[config.mk]
export PLATFORM = asap7
export DESIGN_NAME = pc_stack_unit
export DESIGN_NICKNAME = d
export VERILOG_FILES = /design/src/rtl/pc_stack_unit.sv
export SDC_FILE = /design/constraint.sdc
export NUM_CORES = 1
export LEC_CHECK = 0
export BUFFER_PORTS_ARGS = -buffer_cell BUFx2_ASAP7_75t_R
export CAP_MARGIN = 15
export CORE_MARGIN = 2.5
export CORE_UTILIZATION = 25
export CORNER = BC
export CTS_CLUSTER_SIZE = 30
export DETAILED_ROUTE_END_ITERATION = 16
export SYNTH_ARGS = -nofsm -noshare
export SYNTH_HDL_FRONTEND = slang
export SYNTH_SLANG_ARGS = --single-unit
[constraint.sdc]
# times in ps, capacitances in fF
create_clock -name clk -period 280 [get_ports clk]
set_clock_uncertainty 15 [all_clocks]
set_input_delay 84 -clock clk [delete_from_list [all_inputs] [get_ports clk]]
set_output_delay 84 -clock clk [all_outputs]
set_load 2 [all_outputs]
[src/rtl/pc_stack_unit.sv]
// Program counter with a hardware return-address stack for nested calls.
// Overflow or underflow of the stack latches a fault that only reset clears.
module pc_stack_unit #(
  parameter int PC_WIDTH    = 5,
  parameter int STACK_DEPTH = 4,
  parameter int SP_WIDTH    = 3
) (
  input  logic                clk,
  input  logic                rst,
  input  logic                en,
  input  logic                jmp,
  input  logic                cal,
  input  logic                ret,
  input  logic [PC_WIDTH-1:0] jmp_addr,
  output logic [PC_WIDTH-1:0] pc,
  output logic [SP_WIDTH-1:0] sp,
  output logic                stack_full,
  output logic                stack_empty,
  output logic                fault,
  output logic [1:0]          fault_code
);

  localparam int IDX_W = SP_WIDTH - 1;
  localparam logic [0:0] ST_RUN   = 1'b0;
  localparam logic [0:0] ST_FAULT = 1'b1;
  localparam logic [PC_WIDTH-1:0] PC_ONE  = {{(PC_WIDTH-1){1'b0}}, 1'b1};
  localparam logic [SP_WIDTH-1:0] SP_ONE  = {{(SP_WIDTH-1){1'b0}}, 1'b1};
  localparam logic [SP_WIDTH-1:0] SP_ZERO = {SP_WIDTH{1'b0}};
  localparam logic [SP_WIDTH-1:0] SP_FULL = SP_WIDTH'(STACK_DEPTH);

  logic [0:0]          state_q, state_d;
  logic [PC_WIDTH-1:0] pc_q, pc_d;
  logic [SP_WIDTH-1:0] sp_q, sp_d;
  logic [1:0]          code_q, code_d;
  logic [PC_WIDTH-1:0] stack_q [STACK_DEPTH];

  logic                push_s;
  logic [PC_WIDTH-1:0] pc_inc_s;
  logic [SP_WIDTH-1:0] sp_dec_s;
  logic [IDX_W-1:0]    push_idx_s;
  logic [PC_WIDTH-1:0] pop_data_s;

  assign pc_inc_s   = pc_q + PC_ONE;
  assign sp_dec_s   = sp_q - SP_ONE;
  assign push_idx_s = sp_q[IDX_W-1:0];
  // sp_q never exceeds STACK_DEPTH, so the low bits address the top entry
  assign pop_data_s = stack_q[sp_dec_s[IDX_W-1:0]];

  // Next-state decode; strobe priority is cal > jmp > ret > sequential step
  always_comb begin
    state_d = state_q;
    pc_d    = pc_q;
    sp_d    = sp_q;
    code_d  = code_q;
    push_s  = 1'b0;
    if ((state_q == ST_RUN) && en) begin
      if (cal) begin
        if (sp_q == SP_FULL) begin
          state_d = ST_FAULT;
          code_d  = 2'b01;
        end else begin
          push_s = 1'b1;
          sp_d   = sp_q + SP_ONE;
          pc_d   = jmp_addr;
        end
      end else if (jmp) begin
        pc_d = jmp_addr;
      end else if (ret) begin
        if (sp_q == SP_ZERO) begin
          state_d = ST_FAULT;
          code_d  = 2'b10;
        end else begin
          pc_d = pop_data_s;
          sp_d = sp_dec_s;
        end
      end else begin
        pc_d = pc_inc_s;
      end
    end else begin
      state_d = state_q;
    end
  end

  // Control registers
  always_ff @(posedge clk or posedge rst) begin
    if (rst) begin
      state_q <= ST_RUN;
      pc_q    <= {PC_WIDTH{1'b0}};
      sp_q    <= SP_ZERO;
      code_q  <= 2'b00;
    end else begin
      state_q <= state_d;
      pc_q    <= pc_d;
      sp_q    <= sp_d;
      code_q  <= code_d;
    end
  end

  // Return-address storage; popped entries keep their contents
  always_ff @(posedge clk or posedge rst) begin
    if (rst) begin
      for (int i = 0; i < STACK_DEPTH; i++) begin
        stack_q[i] <= {PC_WIDTH{1'b0}};
      end
    end else if (push_s) begin
      stack_q[push_idx_s] <= pc_inc_s;
    end else begin
      stack_q[push_idx_s] <= stack_q[push_idx_s];
    end
  end

  assign pc          = pc_q;
  assign sp          = sp_q;
  assign fault       = (state_q == ST_FAULT);
  assign fault_code  = code_q;
  assign stack_full  = (sp_q == SP_FULL);
  assign stack_empty = (sp_q == SP_ZERO);

endmodule

==> results.yml, run 1 <==
run_status:
  status: "complete, no violations"
routing:
  dr_wl_m3_um: 297
  via_per_inst: 5.94
  drc_errors: 0
  wirelength_um: 641
  first_pass_iters: 4
  first_iter_violations: 30
  num_vias: 2115
  wire_per_inst_um: 1.80
  drt-m2-wl_um: 287
  ant_nets: 0
  wl_m4_um: 37
finish:
  fin_area_um2: 35.4
  area_delta_synth_final_pct: 15.5
  n_antenna_cell: 0
  fill_cells: 558
  nets: 286
  drive_above_1_share_pct: 40.6
  layout_common_cells: "31 x DFFASRHQNx1, 31 x TIEHIx1, 26 x AO21x1, 26 x OA21x2, 25 x NAND2x1"
floorplanning:
  initial_core_util_pct: 25.8
  die_h_um: 16.1
  core_um2: 119
  dieArea_um2: 258
  core.rowCount: 40
  io_pins: 24
  die_x_um: 16.1
worst_setup_path:
  startpoint_type: "flip-flop"
  reg2reg_depth: 5
  cp_data_required_time_ps: 181
  worstReg2RegStart: "sp[0]$_DFFE_PP0P_"
  r2r_end: "pc[3]$_DFFE_PP0P_"
  end_kind: "output pin"
  reg2reg_slack_ps: 58
  crit_fanout: 6
  worst-setup-path-type: "flip-flop to output pin"
  crit_arrival_ps: 171
timing:
  drv_slew: 0
  fmax_mhz: 3710
  setup_tns_ps: 0
  worstMarginPinSlew_ps: 86.5
  hold_viol: 0
  final-setup-viol-count: 0
  rsz0062_at_grt: "no"
  post-route-min-period_ps: 270
  slew_headroom_pct: 73.0
  timing.final.crit_share_pct: 96.3
worst_hold_path:
  holdPathEnd: "stack_q[16]$_DFFE_PP0P_"
  hold_path_class: "flip-flop to flip-flop"
  min_path_cells: 2
  min_from: "stack_q[16]$_DFFE_PP0P_"
yosys:
  synth_area_leader_cell: "DFFASRHQNx1"
  yosysTopAreaCellShare_pct: 38.3
  synth_area_um2: 30.7
  synth_cells: 219
  synth_xor_area_share_pct: 3.14
  synth_fa_ha_area_share_pct: 0
  yosysWarnings: 1
  synth_seq_cells: 31
  synth_comb_area_leader: "compound AO/OA/AOI/OAI gates"
  synth_compound_area_share_pct: 29.7
  ys_types: 33
  ys.flop_type: "DFFASRHQNx1"
  synth_area_leaders: "DFFASRHQNx1 38%, OA21x2 8.7%, AO21x1 7.4%"
  synth_area_per_cell_um2: 0.140
  yosysSeqAreaShare_pct: 38.3
  yosys.area_share.simple_pct: 17.5
  async_flop_share_pct: 100
pwr:
  power_leakage_nw: 17.5
  power.density_nw_per_um2: 36700
  ir_drop_v: 0.0105
grt:
  grt_usage_pct: 3.00
  grt_pass1_vias: 1950
  grt_max_degree: 32
  grt_pass1_wl_um: 1020
  overflow: 0
flow_run:
  drv_cap: 0
cts:
  cts_buffer_depth: 2
  path_clk_slew_ps: 15
  root_buffer: "BUFx4"
  clkLatencyLatePin_ps: 41
  cts_htree_levels: 2
  cts_tree: "done"
  cts_setup_buffers: 0
  cts.repair.resized: 0
  cts_made_buffers: 5
  cts.sinks: 31
  holdBufCountCts: 0
placement:
  gp_congestion: 0.521
  dp_hpwl_um: 484
  placed_area_um2: 34.5
  io_buffers: 23
-- synthesized netlist by cell type, types with 3 or more instances --
library cell / n
BUFx6f: 4
AOI211x1: 3
AND2x2: 10
XNOR2x2: 3
DFFASRHQNx1: 31
OA21x2: 26
NAND2x1: 25
OA22x2: 3
BUFx12f: 4
XOR2x2: 3
OA211x2: 14
OR3x1: 7
AOI21x1: 4
AND3x1: 3
NOR2x1: 6
AO21x1: 26
OA222x2: 3
INVx1: 24
OR2x2: 3
-- per-layer routing --
layer	up-vias	track usage, %	share of wire [%]
M4	18	1.14	5.8
M3	82	5.54	46
M6	0	0	0
M2	1190	7.11	45
M7	-	0	0
M5	0	0.822	3.0
M1	825	-	-
-- registers in the layout, indices dropped and copies added (netlist names) --
name / flops
fault_code: 2
stack_q: 20
pc: 5
sp: 3
fault: 1
-- cell families after synthesis --
kind of cell,count (synthesis)
AOI/OAI and AO/OA,84
xor gates and xnor gates,6
buffers and inverters,38
DFF,31
other,1
and+or+nand+nor,59
-- power by group --
group	leakage, nW	internal, W	switching [W]
combinational	13.0	0.000413	0.000368
clock	0.728	0.0000791	0.0000574
sequential	3.74	0.000298	0.0000840
total	17.5	0.000790	0.000510
-- final cells by class --
type	count	area, um2	share of cell area, %
clock buffers	8	0.933	2.63
inverters	27	1.33	3.74
multi-input cells	149	15.5	43.6
flip-flops and latches	31	11.8	33.2
well taps	80	2.33	6.58
tie cells	31	1.36	3.83
repair buffers	30	2.29	6.46
-- worst max path at each step --
stage                                 start                end  slack, ps  depth (start not counted)
after global placement                  ret  sp[1]$_DFFE_PP0P_         38                          6
after detailed placement                ret  sp[1]$_DFFE_PP0P_         36                          6
final                     sp[0]$_DFFE_PP0P_         stack_full         10                          3
after global routing      sp[0]$_DFFE_PP0P_         stack_full          6                          3
after floorplan                         ret  sp[1]$_DFFE_PP0P_         56                          6
after CTS                 sp[0]$_DFFE_PP0P_         stack_full         10                          3
-- critical path: stages (launching register included) --
cell and delay (ps):
DFFASRHQNx1 70, AND2x4 30, AND2x2 15, BUFx2 15
-- stage by stage --
stage	power [W]	setup WS (ps)	hold slack, ps	utilization [%]	cells
after floorplan	0.00112	56.2	30.6	-	249
after global placement	0.00117	38.2	32.7	29.0	348
after detailed placement	0.00117	35.9	33.0	29.0	348
after CTS	0.00131	9.89	33.4	29.8	356
after global routing	0.00135	5.63	34.6	29.8	356
final	0.00130	10.4	33.6	29.8	356
Power figures use the tool's default switching activity.
==> inputs of run 2 (changes only) <==
CAP_MARGIN = 5   (was 15)
CELL_PAD_IN_SITES_DETAIL_PLACEMENT = 1   (was not set)
CELL_PAD_IN_SITES_GLOBAL_PLACEMENT = 2   (was not set)
PLACE_DENSITY_LB_ADDON = 0.1   (was not set)
==> run 2 against run 1 <==
Via count barely moved. Worst setup slack improved by 4.5 ps. Final cell count fell by 0.56%. Critical path type unchanged. Fmax rose by 1.7%. Largest power group unchanged. Count of clock-buffer cells in the layout did not move. Design area fell by 0.49%. Non-clock buffer count fell by 2.
==> results.yml, run 2 (synthesis gave the netlist of run 1 again) <==
run_status:
  status: "complete, no violations"
timing:
  fmax_mhz: 3770
  hold_viol: 0
  setup_tns_ps: 0
  slew_headroom_pct: 75.9
  worstMarginPinSlew_ps: 77.2
  final-setup-viol-count: 0
  timing.hold.ws_ps: 33.4
  post-route-min-period_ps: 265
  drv_slew: 0
  timing.final.crit_share_pct: 94.7
  rsz0062_at_grt: "no"
finish:
  fill_cells: 689
  largest_register_ffs: 20
  layout_common_cells: "31 x DFFASRHQNx1, 31 x TIEHIx1, 26 x AO21x1, 26 x OA21x2, 25 x NAND2x1"
  nets: 284
  drive_above_1_share_pct: 40.1
  area_delta_synth_final_pct: 15.0
  regMostFlops: "stack_q"
  n_antenna_cell: 0
  fin_area_um2: 35.3
worst_setup_path:
  reg2reg_depth: 6
  critPathMaxStageDelay_ps: 67
  end_kind: "output pin"
  reg2reg_slack_ps: 39
  crit_arrival_ps: 166
  crit_fanout: 7
  cp_data_required_time_ps: 181
  startpoint_type: "flip-flop"
  worst-setup-path-type: "flip-flop to output pin"
  slowest_stage: "DFFASRHQNx1"
  crit_chain: "AND2x4 -> AND2x2 -> BUFx2"
  r2r_end: "pc[3]$_DFFE_PP0P_"
  worstReg2RegStart: "sp[1]$_DFFE_PP0P_"
routing:
  first_iter_violations: 39
  wirelength_um: 760
  ant_nets: 0
  first_pass_iters: 2
  via_per_inst: 5.97
  num_vias: 2114
  drc_errors: 0
  wire_per_inst_um: 2.15
floorplanning:
  dieArea_um2: 258
  io_pins: 24
  die_h_um: 16.1
  die_x_um: 16.1
  core_um2: 119
  core.rowCount: 40
  initial_core_util_pct: 25.8
pwr:
  power_leakage_nw: 17.4
  pwr-share-seq_pct: 28.9
  p_switching_w: 0.000518
  p_int_w: 0.000783
  sw_frac_of_total_pct: 39.8
  p_comb_share_pct: 60.4
  ir_drop_v: 0.00852
  power.density_nw_per_um2: 36900
  p_clk_share_pct: 10.7
worst_hold_path:
  hold_path_class: "flip-flop to flip-flop"
  holdPathEnd: "pc[3]$_DFFE_PP0P_"
  min_from: "pc[3]$_DFFE_PP0P_"
  min_path_cells: 1
placement:
  gp_congestion: 0.509
  placed_area_um2: 34.3
  io_buffers: 23
  dp_hpwl_um: 551
grt:
  grt_pass1_vias: 2067
  overflow: 0
  grt_pass1_wl_um: 1170
  grt_usage_pct: 3.56
  grt_max_degree: 32
cts:
  cts_htree_levels: 2
  cts_tree: "done"
  holdBufCountCts: 0
  cts.repair.resized: 0
  cts_buffer_depth: 2
  root_buffer: "BUFx4"
  clkLatencyLatePin_ps: 42
  cts_made_buffers: 5
  path_clk_slew_ps: 16
  cts.sinks: 31
  cts_setup_buffers: 0
flow_run:
  drv_cap: 0
-- run 2: power by group through the flow --
stage               registers, W  clock network (W)  logic, W
floorplan               0.000363                  0  0.000759
global placement        0.000382                  0  0.000794
detailed placement      0.000381                  0  0.000794
CTS                     0.000377           0.000144  0.000797
global route            0.000382           0.000148  0.000828
finish                  0.000376           0.000139  0.000786
-- run 2: layout make-up --
| class | count | area, um2 | area share, % |
|---|---|---|---|
| Tie cell | 31 | 1.36 | 3.84 |
| Sequential cell | 31 | 11.8 | 33.3 |
| Inverter | 27 | 1.33 | 3.76 |
| Multi-Input combinational cell | 149 | 15.5 | 43.8 |
| Timing Repair Buffer | 28 | 2.11 | 5.99 |
| Tap cell | 80 | 2.33 | 6.61 |
| Clock buffer | 8 | 0.933 | 2.65 |
-- run 2: per-stage QoR --
stage,power [W],utilization [%],std cells,setup slack (ps)
5_1_grt,0.00136,29.6,354,8.97
2_1_floorplan,0.00112,-,249,56.2
3_3_place_gp,0.00118,28.9,346,34.8
6_report,0.00130,29.6,354,14.9
4_1_cts,0.00132,29.6,354,13.7
3_5_place_dp,0.00117,28.9,346,32.4
-- run 2: critical path, delay by kind of cell (launching register included) --
family                 cells  cell delay, ps
DFF                        1              67
and+or+nand+nor            2              42
buffers and inverters      1              15
-- run 2: metal layers --
layer	GRT usage [%]	up-vias	wire length [um]
M1	-	821	-
M7	0	-	0
M3	6.90	53	359
M5	1.03	0	19
M4	1.14	15	27
M6	0	0	0
M2	8.19	1225	354
-- run 2: worst max path at each step --
| stage | end | from | slack (ps) | cells past startpoint |
|---|---|---|---|---|
| floorplan | sp[1]$_DFFE_PP0P_ | ret | 56 | 6 |
| global placement | sp[1]$_DFFE_PP0P_ | ret | 35 | 6 |
| detailed placement | sp[1]$_DFFE_PP0P_ | ret | 32 | 6 |
| CTS | stack_empty | sp[0]$_DFFE_PP0P_ | 14 | 3 |
| global route | sp[0] | sp[0]$_DFFE_PP0P_ | 9 | 3 |
| finish | stack_full | sp[1]$_DFFE_PP0P_ | 15 | 3 |
==> inputs of run 3 (changes only) <==
PLACE_DENSITY = 0.66   (was not set)
PLACE_DENSITY_LB_ADDON = not set   (was 0.1)
==> run 3 against run 2 <==
Sequential power is essentially flat. First-iteration DRC count decreased by 13%. Sequential share of layout area increased by 0.19 points. Final cell count is 0.28% lower. Non-clock buffer count rose by 1. Via count shrank 0.47%. Count of clock-buffer cells in the layout decreased by 2. Largest power group unchanged. Highest routed layer unchanged.
==> results.yml, run 3 (synthesis gave the netlist of run 1 again) <==
timing:
  fmax_mhz: 3770
  worstMarginPinSlew_ps: 76.8
  hold_viol: 0
  timing.final.crit_share_pct: 94.6
  slew_headroom_pct: 76.0
  rsz0062_at_grt: "no"
  fin_ws_ps: 15.1
  final-setup-viol-count: 0
  setup_tns_ps: 0
  timing.hold.ws_ps: 34.3
  post-route-min-period_ps: 265
  drv_slew: 0
grt:
  grt_usage_pct: 3.24
  grt_pass1_wl_um: 1090
  use_m4_pct: 1.09
  overflow: 0
  grt_use_m2_pct: 7.40
  grt_pass1_vias: 2092
  grt-busiest-layer: "M2"
  m3_usage_pct: 6.32
  grt_max_degree: 32
worst_setup_path:
  worst-setup-path-type: "flip-flop to output pin"
  end_kind: "output pin"
  reg2reg_depth: 6
  crit_fanout: 8
  crit_arrival_ps: 166
  startpoint_type: "flip-flop"
  cp_data_required_time_ps: 181
floorplanning:
  die_x_um: 16.1
  initial_core_util_pct: 25.8
  dieArea_um2: 258
  io_pins: 24
  die_h_um: 16.1
  core_um2: 119
  core.rowCount: 40
routing:
  first_iter_violations: 34
  drc_errors: 0
  wire_per_inst_um: 1.97
  wl_m4_um: 38
  drt-m2-wl_um: 301
  wirelength_um: 695
  first_pass_iters: 2
  dr_wl_m3_um: 333
  via_per_inst: 5.96
  num_vias: 2104
  ant_nets: 0
cts:
  clkLatencyLatePin_ps: 41
  cts_buffer_depth: 2
  cts_setup_buffers: 0
  cts.sinks: 31
  cts.repair.resized: 0
  holdBufCountCts: 0
  cts_tree: "done"
  cts_htree_levels: 2
  path_clk_slew_ps: 14
  root_buffer: "BUFx4"
  cts_made_buffers: 5
finish:
  finalNonFillerCells: 353
  area_delta_synth_final_pct: 14.3
  n_antenna_cell: 0
  largest_register_ffs: 20
  nets: 285
  drive_above_1_share_pct: 39.9
  regMostFlops: "stack_q"
  finish.utilization_pct: 29.5
  layout_common_cells: "31 x DFFASRHQNx1, 31 x TIEHIx1, 26 x AO21x1, 26 x OA21x2, 25 x NAND2x1"
run_status:
  status: "complete, no violations"
worst_hold_path:
  hold_path_class: "flip-flop to flip-flop"
  min_path_cells: 2
placement:
  post-place-cells: 347
  io_buffers: 23
  dp_slack_ps: 35.3
  dp_hpwl_um: 524
  gp_congestion: 0.521
pwr:
  power_leakage_nw: 17.2
  power.density_nw_per_um2: 36100
  ir_drop_v: 0.00966
flow_run:
  drv_cap: 0
## run 3: cell count changes in the layout (fill, tap and decap cells not counted)
cell	change
BUFx6f	+1
BUFx8	-2
## run 3: path summary, 6_finish.rpt
kind                                         start                       to  slack (ps)
hold reg to reg            stack_q[15]$_DFFE_PP0P_  stack_q[15]$_DFFE_PP0P_          34
setup / recovery                 sp[1]$_DFFE_PP0P_               stack_full          15
setup reg to reg                 sp[1]$_DFFE_PP0P_        pc[3]$_DFFE_PP0P_          60
hold / removal             stack_q[15]$_DFFE_PP0P_  stack_q[15]$_DFFE_PP0P_          34
min in group asynchronous                      rst  stack_q[11]$_DFFE_PP0P_          52
max in group asynchronous                      rst   stack_q[4]$_DFFE_PP0P_         178
## run 3: per-stage QoR
step / power (W) / area, um2
after floorplan: 0.00112 / 32.0
after global placement: 0.00118 / 34.5
after detailed placement: 0.00118 / 34.5
after CTS: 0.00128 / 35.1
after global routing: 0.00133 / 35.1
final: 0.00127 / 35.1
## run 3: worst max-delay path, cell delays in order, from the launching register on
cell and delay, ps:
DFFASRHQNx1 67, AND2x4 27, AND2x2 15, BUFx2 15
## run 3: layer usage
layer	vias up	share of wire [%]
M4	18	5.5
M5	0	3.0
M1	821	-
M6	0	0
M2	1191	43
M3	74	48
M7	-	0
## run 3: area by class of cell
cell class | instances | area (um2)
inverter | 27 | 1.33
clock buffer | 6 | 0.583
tap | 80 | 2.33
sequential | 31 | 11.8
timing repair buffer | 29 | 2.26
tie | 31 | 1.36
multi-input combinational | 149 | 15.5
fill | 682 | 83.9
## run 3: power breakdown
| part | leakage (nW) | internal, W | total (W) | switching [W] |
|---|---|---|---|---|
| clock | 0.424 | 0.0000474 | 0.000101 | 0.0000532 |
| combinational | 13.0 | 0.000411 | 0.000787 | 0.000375 |
| sequential | 3.74 | 0.000298 | 0.000379 | 0.0000809 |
